File: src/rtl/pipeline_ctrl.sv
// Hazard and forwarding controller for the 5-stage core: shadow EX/M/WB control pipeline,
// per-stage enables/flushes, operand forwarding and a data-memory req/ready handshake with timeout.
module pipeline_ctrl #(
  parameter int REG_ADDR_W  = 4,
  parameter int MEM_TIMEOUT = 16,
  parameter int CNT_W       = 16
) (
  input  logic                  clk,
  input  logic                  rst,
  input  logic [REG_ADDR_W-1:0] i_rs1Addr_ID,
  input  logic [REG_ADDR_W-1:0] i_rs2Addr_ID,
  input  logic [REG_ADDR_W-1:0] i_rd_ID,
  input  logic                  i_reg_write_ID,
  input  logic [1:0]            i_result_src_ID,
  input  logic                  i_mem_write_ID,
  input  logic                  i_pc_src_EX,
  input  logic                  i_dmem_ready,
  output logic                  o_en_IF,
  output logic                  o_en_ID,
  output logic                  o_en_EX,
  output logic                  o_en_M,
  output logic                  o_en_WB,
  output logic                  o_flush_ID,
  output logic                  o_flush_EX,
  output logic [1:0]            o_forward_rs1_EX,
  output logic [1:0]            o_forward_rs2_EX,
  output logic                  o_dmem_req,
  output logic                  o_mem_err,
  output logic [CNT_W-1:0]      o_stall_cnt
);

  localparam logic [0:0] ST_IDLE = 1'b0;
  localparam logic [0:0] ST_WAIT = 1'b1;
  localparam int WCNT_W = $clog2(MEM_TIMEOUT + 1);
  localparam logic [WCNT_W-1:0] WCNT_MAX = WCNT_W'(MEM_TIMEOUT);
  localparam logic [REG_ADDR_W-1:0] REG_X0 = {REG_ADDR_W{1'b0}};

  logic [REG_ADDR_W-1:0] ex_rd_q, ex_rs1_q, ex_rs2_q, m_rd_q, wb_rd_q;
  logic                  ex_reg_write_q, ex_load_q, ex_store_q;
  logic                  m_reg_write_q, m_load_q, m_store_q, wb_reg_write_q;
  logic [0:0]            state_q, state_d;
  logic [WCNT_W-1:0]     wait_cnt_q, wait_cnt_d;
  logic                  err_q, err_d;
  logic [CNT_W-1:0]      stall_cnt_q, stall_cnt_d;

  logic mem_m, timeout, mem_stall, load_use, id_load;
  logic en_if, en_id, en_ex, en_m, en_wb, flush_id, flush_ex;

  // x0 is never forwarded; the younger producer in M beats the older one in WB.
  function automatic logic [1:0] fwd_sel(input logic [REG_ADDR_W-1:0] rs,
                                         input logic m_wr, input logic [REG_ADDR_W-1:0] m_rd,
                                         input logic wb_wr, input logic [REG_ADDR_W-1:0] wb_rd);
    logic [1:0] sel;
    sel = 2'b00;
    if (rs == REG_X0) sel = 2'b00;
    else if (m_wr && (m_rd == rs)) sel = 2'b10;
    else if (wb_wr && (wb_rd == rs)) sel = 2'b01;
    else sel = 2'b00;
    return sel;
  endfunction

  // Memory handshake status for the access sitting in M.
  always_comb begin
    mem_m     = m_load_q | m_store_q;
    timeout   = (state_q == ST_WAIT) & (wait_cnt_q == WCNT_MAX) & ~i_dmem_ready;
    mem_stall = mem_m & ~i_dmem_ready & ~timeout;
    id_load   = (i_result_src_ID == 2'b01);
    load_use  = ex_load_q & (ex_rd_q != REG_X0) &
                ((ex_rd_q == i_rs1Addr_ID) | (ex_rd_q == i_rs2Addr_ID));
  end

  // Prioritised hazard resolution: a branch waiting behind a memory stall is held, not lost.
  always_comb begin
    en_if    = 1'b1;
    en_id    = 1'b1;
    en_ex    = 1'b1;
    en_m     = 1'b1;
    en_wb    = 1'b1;
    flush_id = 1'b0;
    flush_ex = 1'b0;
    if (mem_stall) begin
      en_if = 1'b0;
      en_id = 1'b0;
      en_ex = 1'b0;
      en_m  = 1'b0;
      en_wb = 1'b0;
    end else if (i_pc_src_EX) begin
      flush_id = 1'b1;
      flush_ex = 1'b1;
    end else if (load_use) begin
      en_if    = 1'b0;
      en_id    = 1'b0;
      flush_ex = 1'b1;
    end else begin
      flush_id = 1'b0;
    end
  end

  // IDLE/WAIT next state; wait_cnt counts stalled cycles already spent in WAIT.
  always_comb begin
    state_d    = state_q;
    wait_cnt_d = wait_cnt_q;
    err_d      = err_q | timeout;
    case (state_q)
      ST_IDLE: begin
        if (mem_stall) begin
          state_d    = ST_WAIT;
          wait_cnt_d = WCNT_W'(1);
        end else begin
          state_d    = ST_IDLE;
          wait_cnt_d = {WCNT_W{1'b0}};
        end
      end
      ST_WAIT: begin
        if (mem_stall) begin
          state_d    = ST_WAIT;
          wait_cnt_d = wait_cnt_q + WCNT_W'(1);
        end else begin
          state_d    = ST_IDLE;
          wait_cnt_d = {WCNT_W{1'b0}};
        end
      end
      default: begin
        state_d    = ST_IDLE;
        wait_cnt_d = {WCNT_W{1'b0}};
      end
    endcase
  end

  // Saturating count of cycles with any stage held.
  always_comb begin
    if (~(en_if & en_id & en_ex & en_m & en_wb) & ~(&stall_cnt_q)) begin
      stall_cnt_d = stall_cnt_q + CNT_W'(1);
    end else begin
      stall_cnt_d = stall_cnt_q;
    end
  end

  // Handshake state, sticky error and stall counter.
  always_ff @(posedge clk or negedge rst) begin
    if (!rst) begin
      state_q     <= ST_IDLE;
      wait_cnt_q  <= {WCNT_W{1'b0}};
      err_q       <= 1'b0;
      stall_cnt_q <= {CNT_W{1'b0}};
    end else begin
      state_q     <= state_d;
      wait_cnt_q  <= wait_cnt_d;
      err_q       <= err_d;
      stall_cnt_q <= stall_cnt_d;
    end
  end

  // Shadow control pipeline; a flushed ID->EX transfer inserts an all-zero bubble.
  always_ff @(posedge clk or negedge rst) begin
    if (!rst) begin
      ex_rd_q        <= REG_X0;
      ex_rs1_q       <= REG_X0;
      ex_rs2_q       <= REG_X0;
      ex_reg_write_q <= 1'b0;
      ex_load_q      <= 1'b0;
      ex_store_q     <= 1'b0;
      m_rd_q         <= REG_X0;
      m_reg_write_q  <= 1'b0;
      m_load_q       <= 1'b0;
      m_store_q      <= 1'b0;
      wb_rd_q        <= REG_X0;
      wb_reg_write_q <= 1'b0;
    end else begin
      if (en_ex) begin
        ex_rd_q        <= flush_ex ? REG_X0 : i_rd_ID;
        ex_rs1_q       <= flush_ex ? REG_X0 : i_rs1Addr_ID;
        ex_rs2_q       <= flush_ex ? REG_X0 : i_rs2Addr_ID;
        ex_reg_write_q <= ~flush_ex & i_reg_write_ID;
        ex_load_q      <= ~flush_ex & id_load;
        ex_store_q     <= ~flush_ex & i_mem_write_ID;
      end
      if (en_m) begin
        m_rd_q        <= ex_rd_q;
        m_reg_write_q <= ex_reg_write_q;
        m_load_q      <= ex_load_q;
        m_store_q     <= ex_store_q;
      end
      if (en_wb) begin
        wb_rd_q        <= m_rd_q;
        wb_reg_write_q <= m_reg_write_q;
      end
    end
  end

  assign o_en_IF          = en_if;
  assign o_en_ID          = en_id;
  assign o_en_EX          = en_ex;
  assign o_en_M           = en_m;
  assign o_en_WB          = en_wb;
  assign o_flush_ID       = flush_id;
  assign o_flush_EX       = flush_ex;
  assign o_forward_rs1_EX = fwd_sel(ex_rs1_q, m_reg_write_q, m_rd_q, wb_reg_write_q, wb_rd_q);
  assign o_forward_rs2_EX = fwd_sel(ex_rs2_q, m_reg_write_q, m_rd_q, wb_reg_write_q, wb_rd_q);
  assign o_dmem_req       = mem_m & ~timeout;
  assign o_mem_err        = err_q;
  assign o_stall_cnt      = stall_cnt_q;

endmodule

File: config.mk
export PLATFORM = ihp-sg13g2
export DESIGN_NAME = pipeline_ctrl
export DESIGN_NICKNAME = d
export VERILOG_FILES = /design/src/rtl/pipeline_ctrl.sv
export SDC_FILE = /design/constraint.sdc
export NUM_CORES = 1
export LEC_CHECK = 0
export BUFFER_PORTS_ARGS = -buffer_cell sg13g2_buf_2
export CAP_MARGIN = 40
export CORE_ASPECT_RATIO = 1.75
export CORE_MARGIN = 30
export CORE_UTILIZATION = 45
export CTS_CLUSTER_DIAMETER = 60
export CTS_CLUSTER_SIZE = 6
export DETAILED_ROUTE_END_ITERATION = 10
export PLACE_DENSITY = 0.67
export SLEW_MARGIN = 20
export SYNTH_ARGS = -nofsm -noshare
export SYNTH_HDL_FRONTEND = slang
export SYNTH_SLANG_ARGS = --single-unit
File: constraint.sdc
create_clock -name clk -period 1.61 [get_ports clk]
set_clock_uncertainty 0.2 [all_clocks]
set_input_delay 0.322 -clock clk [delete_from_list [all_inputs] [get_ports clk]]
set_output_delay 0.322 -clock clk [all_outputs]
set_load 0.05 [all_outputs]
=== Word-level counts from Yosys, hierarchy flattened ===
Cells that the tools add are included.

* Bits in registers: 50
* Input bits: 20
* Logic and storage cells: 79

* Add/sub/neg operators: 2
* Equal/unequal tests: 8
* Mux-type cells: 22
* Bitwise operators: 23
* Reduce and logical (&&, ||, !) cells: 8

{| class="wikitable"
|+ Operator list
! operator !! number
|-
| $eq 4x4->1 || 6
|-
| $add 16x1->16 const B || 1
|-
| $reduce_and 16->1 || 1
|-
| $and 1x1->1 || 14
|-
| $mux 1 || 13
|-
| $mux 4 || 3
|-
| $pmux 5 s2 || 1
|-
| $logic_not 4->1 || 2
|-
| $mux 2 || 4
|-
| $not 1->1 || 6
|-
| $add 5x1->5 const B || 1
|-
| $eq 5x5->1 const B || 1
|-
| $mux 5 || 1
|-
| $logic_and 1x1->1 || 4
|-
| $reduce_bool 4->1 || 1
|-
| $or 1x1->1 || 3
|-
| $eq 2x1->1 const B || 1
|}

=== Logic depth before layout (Yosys ltp) ===
Gate-level depths: netlist of the first run.

* Depth in word-level cells: 11
* Mapped depth: 8

=== Least setup slack after synthesis of the first run ===
Ideal clock, no wire load.

* Kind: flip-flop to output port
* Start point: register wait_cnt_q[0]
* End point: output port o_en_IF
* Data arrival time: 1435 ps
* Slack: -347 ps
* Stages on the path, launching flop included: 9
* Cell sequence: dfrbpq_1 > nor4_1 > nand3_1 > and2_1 > buf_2 > inv_4 > buf_2 > and2_1 > buf_1

* Longest elaborated chain between the ends: 6

{| class="wikitable"
|+ RTL lines
! item !! RTL line !! source
|-
| start: declaration || 42 || <nowiki>logic [WCNT_W-1:0] wait_cnt_q, wait_cnt_d;</nowiki>
|-
| start signal: assignment || 143 || <nowiki>wait_cnt_q <= {WCNT_W{1'b0}};</nowiki>
|-
| start signal: assignment || 148 || <nowiki>wait_cnt_q <= wait_cnt_d;</nowiki>
|-
| $eq 5x5->1 || 65 || <nowiki>timeout = (state_q == ST_WAIT) & (wait_cnt_q == WCNT_MAX) & ~i_dmem_ready;</nowiki>
|-
| $and 1x1->1 (2 in series) || 65 ||
|-
| $not 1->1 || 66 || <nowiki>mem_stall = mem_m & ~i_dmem_ready & ~timeout;</nowiki>
|-
| $and 1x1->1 || 66 ||
|-
| $mux 1 || -- ||
|-
| end: declaration || 18 || <nowiki>output logic o_en_IF,</nowiki>
|}

Every way passes these cells.

==> impl_summary.log, run 1 <==
[metrics] DR DRC count: 0
[metrics] number of ports placed on the die boundary: 49
[metrics] Relative slew margins: 89.9%
[metrics] Synth Area per Inst: 18.3 um2
[metrics] aggregate routed wire length: 10.5 mm
[metrics] standard cell core area: 10200 um2
[metrics] unrepaired setup endpoints after global routing: true
[metrics] hold-fix buffer count after cts: 0
[metrics] cell chosen for the clock root: sg13g2_buf_4
[metrics] portion of the clock cycle consumed by the worst path in the final layout: 106%
[metrics] number of DRC markers after the initial detailed-route iteration: 161
[metrics] TritonCTS Sinks: 50
[metrics] Post-Syn Area: 4740 um2
[metrics] net switching power of the design: 871 uW
[metrics] total count of max-transition violations in the final report: 0
[metrics] Tightest Hold Check Type: primary input to flop
[metrics] xor and xnor fraction of the mapped netlist area: 11.0%
[metrics] basic-gate share of the synthesized area counting and, or, nand and nor cells: 17.6%
[metrics] crit path kind: flop to flop
[metrics] first-pass iteration count of the detailed router: 4
[metrics] count of non-filler cells in the finished layout: 398
[metrics] worst hold slack across all endpoints: 65.5 ps
[metrics] Synth Warn #: 1
[metrics] number of storage elements in the synthesis netlist: 50
[metrics] number of placed cells counting well taps: 348
[metrics] # diodes: 0
[metrics] overall fraction of global-route tracks in use: 5.17%
[metrics] maximum number of pins on one net before global-route repair: 9
[metrics] Horiz. Die Dim: 138 um
[metrics] sequence of cells on the critical path: buf_1 > buf_1 > buf_1 > buf_1 > buf_1 > buf_1 > buf_1 > buf_1 > buf_1 > buf_1 > buf_1 > buf_1 > buf_1 > buf_1 > buf_1 > buf_2 > nand2_2 > o21ai_1
[metrics] die span in y: 196 um
[metrics] clock tree from TritonCTS: done
[metrics] final setup violating endpoints: 4
[metrics] number of filler cells placed in the layout: 556
[metrics] Tmin final: 1710 ps
[metrics] share of synthesized area occupied by flip-flops and latches: 51.7%
[metrics] area enclosed by the die boundary: 26900 um2
[metrics] Yosys cell types: 28
[metrics] detail-routed via count per cell: 5.79
[metrics] number of buffers and inverters on the critical path: 16
[metrics] routability congestion estimate: 0.514
[metrics] worst supply voltage drop on vdd: 7.85 mV
[metrics] Compound-Gate Fraction of Synth Area: 9.23%
[metrics] via count of the first global-routing pass: 2191
[metrics] maximum fanout along the worst path: 4
[metrics] total congestion overflow: 0
[metrics] H-tree depth: 3
[metrics] areal power density over the cells: 546 nW/um2
[metrics] capturing element type of the critical path: flop
[metrics] clock latency on the worst-skew pair: 240 ps
[metrics] kind of launch point of the worst setup path: flop
[metrics] net count of the mapped netlist: 279
[metrics] smallest setup slack after layout: -104 ps
[metrics] ratio of cells with drive above 1 in the final layout: 26.6%
[metrics] critical-path cell with the highest stage delay: sg13g2_dfrbpq_2
[metrics] maximum clock rate: 584 MHz
[metrics] clock transition at the registers of the reported paths: 50 ps
[metrics] CP required: 1520 ps
[metrics] Crit path max-delay family: buffers and inverters
[metrics] fraction of power consumed by sequential logic: 59.9%
[metrics] cell-internal power: 2.51 mW
[metrics] power share of the clock group: 14.7%
[metrics] mux share of post-synthesis cell area: 4.98%
[metrics] placed wire-length estimate after detailed placement: 8.01 mm
[metrics] outcome: finished, violations left
[metrics] CTS Buffer Depth: 2
[metrics] vias: 2305
[metrics] violations in the final reports: negative setup slack
[metrics] wire per inst: 26.4 um
[metrics] max capacitance violation total: 0
[metrics] arrival time of the worst setup path: 1620 ps
[metrics] nets: 414
[metrics] starting density of the core: 46.3%
[metrics] cell with the most instances on the worst path: sg13g2_buf_1
[metrics] wire length of the first global-routing pass: 15.5 mm
[metrics] Port-buffer cells: 48
[metrics] relative area change from synthesis to final layout: 30.8%
[metrics] dominant combinational cell family by area after synthesis: simple AND/OR/NAND/NOR gates
[metrics] number of cells produced by synthesis: 259
[metrics] num tapcells: 0
[metrics] max incr delay on CP: 210 ps
[metrics] max-fanout violation count: 0
[metrics] Leakage Power: 286 nW
[metrics] number of buffers created by CTS: 9
[metrics] flip-flop cell with the highest count after synthesis: sg13g2_dfrbpq_1
[metrics] final count of hold timing violations: 0
[metrics] Antenna Nets Post-Route: 0
[metrics] antenna violations before repair: 0
[metrics] switching part of the total power: 25.8%
[metrics] share of power burned in combinational logic: 25.3%
[metrics] slew at the pin closest to its max-slew limit: 253 ps
[metrics] number of cell rows: 35
[final timing paths]
| check | end | cells after the start | startpoint | slack, ps |
|---|---|---|---|---|
| max reg2reg | ex_rs2_q[2] | 18 | ex_rs2_q[2] | -100 |
| min | ex_rd_q[3] | 3 | i_rd_ID[3] | 70 |
| min reg2reg | wait_cnt_q[0] | 1 | state_q | 100 |
| max in group asynchronous | o_mem_err | 3 | rst | 720 |
| max | ex_rs2_q[2] | 18 | ex_rs2_q[2] | -100 |
| min in group asynchronous | o_stall_cnt[6] | 1 | rst | 120 |
[layer usage]
layer	vias up	global-route usage [%]	routed length, um
Metal1	1213	-	-
Metal2	1025	14.6	6400
Metal3	67	6.95	3800
Metal4	0	0.0501	332
Metal5	-	0	0
[stage by stage]
| step | setup WS [ps] | utilization [%] | power, mW | TNS [ps] | instance area [um2] |
|---|---|---|---|---|---|
| 2_1_floorplan | -24.8 | - | 2.52 | -24.8 | 4820 |
| 3_3_place_gp | -69.3 | 53.3 | 2.76 | -479 | 5450 |
| 3_5_place_dp | -73.0 | 53.3 | 2.77 | -638 | 5450 |
| 4_1_cts | -83.0 | 57.0 | 3.32 | -221 | 5830 |
| 5_1_grt | -219 | 60.6 | 3.52 | -1070 | 6190 |
| 6_report | -104 | 60.6 | 3.38 | -200 | 6190 |
[cell usage after synthesis (5+ instances only)]
master / n / area (um2)
sg13g2_dfrbpq_1: 50 / 2450
sg13g2_nand2_1: 37 / 269
sg13g2_xor2_1: 24 / 348
sg13g2_o21ai_1: 19 / 172
sg13g2_mux2_1: 13 / 236
sg13g2_a221oi_1: 12 / 174
sg13g2_nor2_1: 12 / 87.1
sg13g2_xnor2_1: 12 / 174
sg13g2_inv_1: 9 / 49.0
sg13g2_and2_1: 8 / 72.6
sg13g2_nand4_1: 8 / 87.1
sg13g2_nor3_1: 8 / 72.6
sg13g2_buf_1: 7 / 50.8
sg13g2_nand3_1: 6 / 54.4
sg13g2_nand2b_1: 5 / 45.4
[cells by family (layout without fill, tap and decap cells)]
logic type	after synthesis	in the layout
buffers and inverters	26	165
xor gates and xnor gates	36	36
and+or+nand+nor	95	95
AOI/OAI and AO/OA	39	39
DFF	50	50
muxes	13	13
[layout make-up]
cell class | instances | area [um2] | area share (%)
clock inverter | 6 | 32.7 | 0.527
inverter | 10 | 70.8 | 1.14
multi-input combinational | 183 | 2090 | 33.8
clock buffer | 9 | 131 | 2.11
timing repair buffer | 140 | 1390 | 22.4
sequential | 50 | 2480 | 40.0
[sequential cells by signal (all words and copies together), names as in the netlist]
signal / count
ex_rs1_q: 4
ex_rd_q: 4
m_reg_write_q: 1
ex_rs2_q: 4
o_mem_err: 1
wb_rd_q: 4
ex_store_q: 1
m_store_q: 1
ex_reg_write_q: 1
o_stall_cnt: 16
m_load_q: 1
m_rd_q: 4
wait_cnt_q: 5
ex_load_q: 1
wb_reg_write_q: 1
state_q: 1
[cell usage in the layout (no fill, tap or decap), types with 13 or more instances in the layout]
| cell type | count |
|---|---|
| sg13g2_mux2_1 | 13 |
| sg13g2_xor2_1 | 24 |
| sg13g2_inv_1 | 13 |
| sg13g2_buf_1 | 77 |
| sg13g2_o21ai_1 | 19 |
| sg13g2_dfrbpq_2 | 15 |
| sg13g2_nand2_1 | 36 |
| sg13g2_buf_2 | 47 |
| sg13g2_dfrbpq_1 | 35 |
[tightest hold or removal path, stage by stage]
cell and delay [ps]:
sg13g2_buf_2 60, sg13g2_nand2_1 30, sg13g2_o21ai_1 50
[power groups by stage]
stage / registers (mW) / logic, mW / clock network [mW]
floorplan: 2.16 / 0.367 / 0
global placement: 2.04 / 0.721 / 0
detailed placement: 2.04 / 0.730 / 0
CTS: 2.02 / 0.789 / 0.511
global route: 2.04 / 0.922 / 0.561
finish: 2.03 / 0.857 / 0.497
[timing repair]
action / CTS / global route
cloned: 0 / 0
pin swaps: 8 / 12
resized for setup: 34 / 22
endpoints found under the setup margin: 10 / 21
setup buffers: 2 / 34
No activity file was read; power rests on OpenSTA's default activity.
==> run 2: changes to the inputs <==
SETUP_SLACK_MARGIN = 0.5   (was default)
==> impl_summary.log, run 2 (synthesis results as in run 1) <==
[metrics] aggregate routed wire length: 10.3 mm (was 10.5 mm)
[metrics] via count of the first global-routing pass: 2179 (was 2191)
[metrics] CP required: 1090 ps (was 1520 ps)
[metrics] clock tree from TritonCTS: done (unchanged)
[metrics] starting density of the core: 46.3% (unchanged)
[metrics] total congestion overflow: 0 (unchanged)
[metrics] die span in y: 196 um (unchanged)
[metrics] kind of launch point of the worst setup path: flop (unchanged)
[metrics] clock latency on the worst-skew pair: 230 ps (was 240 ps)
[metrics] worst hold path startpoint: i_rd_ID[3] (unchanged)
[metrics] max-fanout violation count: 0 (unchanged)
[metrics] Fin Setup TNS: -227 ps (was -200 ps)
[metrics] number of buffers created by CTS: 9 (unchanged)
[metrics] worst supply voltage drop on vdd: 5.47 mV (was 7.85 mV)
[metrics] number of flip-flops in the largest register: 16 (unchanged)
[metrics] routability congestion estimate: 0.507 (was 0.514)
[metrics] arrival time of the worst setup path: 1170 ps (was 1620 ps)
[metrics] final count of hold timing violations: 0 (unchanged)
[metrics] areal power density over the cells: 533 nW/um2 (was 546 nW/um2)
[metrics] wire per inst: 27.9 um (was 26.4 um)
[metrics] portion of the clock cycle consumed by the worst path in the final layout: 105% (was 106%)
[metrics] num tapcells: 0 (unchanged)
[metrics] Tmin final: 1690 ps (was 1710 ps)
[metrics] area enclosed by the die boundary: 26900 um2 (unchanged)
[metrics] most common cell after layout, fill and taps aside: sg13g2_dfrbpq_2 (was sg13g2_buf_1)
[metrics] maximum number of pins on one net before global-route repair: 9 (unchanged)
[metrics] overall fraction of global-route tracks in use: 5.12% (was 5.17%)
[metrics] unrepaired setup endpoints after global routing: true (unchanged)
[metrics] placed wire-length estimate after detailed placement: 7.58 mm (was 8.01 mm)
[metrics] slew at the pin closest to its max-slew limit: 271 ps (was 253 ps)
[metrics] number of placed cells counting well taps: 327 (was 348)
[metrics] Relative slew margins: 89.2% (was 89.9%)
[metrics] max capacitance violation total: 0 (unchanged)
[metrics] smallest setup slack after layout: -80.1 ps (was -104 ps)
[metrics] DR DRC count: 0 (unchanged)
[metrics] dpl ws: -71.6 ps (was -73.0 ps)
[metrics] TritonCTS Sinks: 50 (unchanged)
[metrics] violations in the final reports: negative setup slack (unchanged)
[metrics] nets: 387 (was 414)
[metrics] final setup violating endpoints: 6 (was 4)
[metrics] number of DRC markers after the initial detailed-route iteration: 130 (was 161)
[metrics] Leakage Power: 279 nW (was 286 nW)
[metrics] detail-routed via count per cell: 5.94 (was 5.79)
[metrics] clock transition at the registers of the reported paths: 50 ps (about the same)
[metrics] number of cell rows: 35 (unchanged)
[metrics] standard cell core area: 10200 um2 (unchanged)
[metrics] capturing element type of the critical path: output port (was flop)
[metrics] maximum clock rate: 592 MHz (was 584 MHz)
[metrics] Port-buffer cells: 48 (unchanged)
[metrics] launch point of the worst reg-to-reg path: ex_rd_q[0] (was ex_rs2_q[2])
[metrics] cell chosen for the clock root: sg13g2_buf_4 (unchanged)
[metrics] wire length of the first global-routing pass: 15.4 mm (was 15.5 mm)
[metrics] vias: 2205 (was 2305)
[metrics] antenna violations before repair: 0 (unchanged)
[metrics] CTS Buffer Depth: 2 (unchanged)
[metrics] H-tree depth: 3 (unchanged)
[metrics] total count of max-transition violations in the final report: 0 (unchanged)
[metrics] relative area change from synthesis to final layout: 43.7% (was 30.8%)
[metrics] crit path kind: flop to output port (was flop to flop)
[metrics] Tightest Hold Check Type: primary input to flop (unchanged)
[metrics] count of non-filler cells in the finished layout: 371 (was 398)
[metrics] # diodes: 0 (unchanged)
[metrics] Horiz. Die Dim: 138 um (unchanged)
[metrics] number of ports placed on the die boundary: 49 (unchanged)
[metrics] outcome: finished, violations left (unchanged)
[metrics] first-pass iteration count of the detailed router: 4 (unchanged)
[metrics] Antenna Nets Post-Route: 0 (unchanged)
[metrics] Critical Path Source: ex_rd_q[0] (was ex_rs2_q[2])
[metrics] ratio of cells with drive above 1 in the final layout: 45.0% (was 26.6%)
[metrics] commonest cells after routing, fill and taps aside: 40 x sg13g2_dfrbpq_2, 39 x sg13g2_buf_1, 33 x sg13g2_buf_8 (was 77 x sg13g2_buf_1, 47 x sg13g2_buf_2, 36 x sg13g2_nand2_1)
[metrics] maximum fanout along the worst path: 5 (was 4)
[metrics] overall power after layout: 3.63 mW (was 3.38 mW)
run 2: timing repair:
action,4_1_cts,5_1_grt
resized for setup,120,14
setup buffers,19,10
endpoints found under the setup margin,77,77
cloned,0,0
pin swaps,31,9
hold buffers,0,0
run 2: final cells by class:
class	count	area (um2)
clock buffer	9	131
multi-input combinational	183	2190
fill	477	3420
timing repair buffer	113	1860
clock inverter	6	32.7
sequential	50	2520
inverter	10	68.9
run 2: stage by stage:
stage          instance area (um2)  utilization, %  hold slack, ps
3_5_place_dp                  5430            53.1            77.4
2_1_floorplan                 5060               -            60.5
5_1_grt                       6800            66.5            29.9
3_3_place_gp                  5430            53.1            74.7
6_report                      6800            66.5            48.7
4_1_cts                       6630            64.9            41.4
run 2: metal layers:
layer | vias to the layer above | wire length, um | GRT usage (%)
Metal5 | - | 0 | 0
Metal1 | 1151 | - | -
Metal2 | 1026 | 6390 | 15.0
Metal3 | 28 | 3830 | 6.54
Metal4 | 0 | 121 | 0
run 2: report_power, final:
| part | switching [mW] | total [mW] | internal (mW) |
|---|---|---|---|
| registers | 0.155 | 2.10 | 1.94 |
| clock network | 0.280 | 0.498 | 0.217 |
| logic | 0.465 | 1.03 | 0.563 |
run 2: final timing paths:
kind | end | slack [ps] | cells past startpoint
max | o_en_IF | -80 | 6
min | ex_rd_q[3] | 50 | 3
max reg2reg | o_stall_cnt[10] | 10 | 8
min reg2reg | m_load_q | 90 | 2
max in group asynchronous | wait_cnt_q[1] | 680 | 3
min in group asynchronous | m_rd_q[1] | 130 | 1
run 2: critical path, cell delays in order, from the launching register on:
cell and delay (ps):
sg13g2_dfrbpq_2 220, sg13g2_xor2_1 120, sg13g2_nor4_2 210, sg13g2_o21ai_1 100, sg13g2_buf_4 90, sg13g2_and2_2 110, sg13g2_buf_8 100
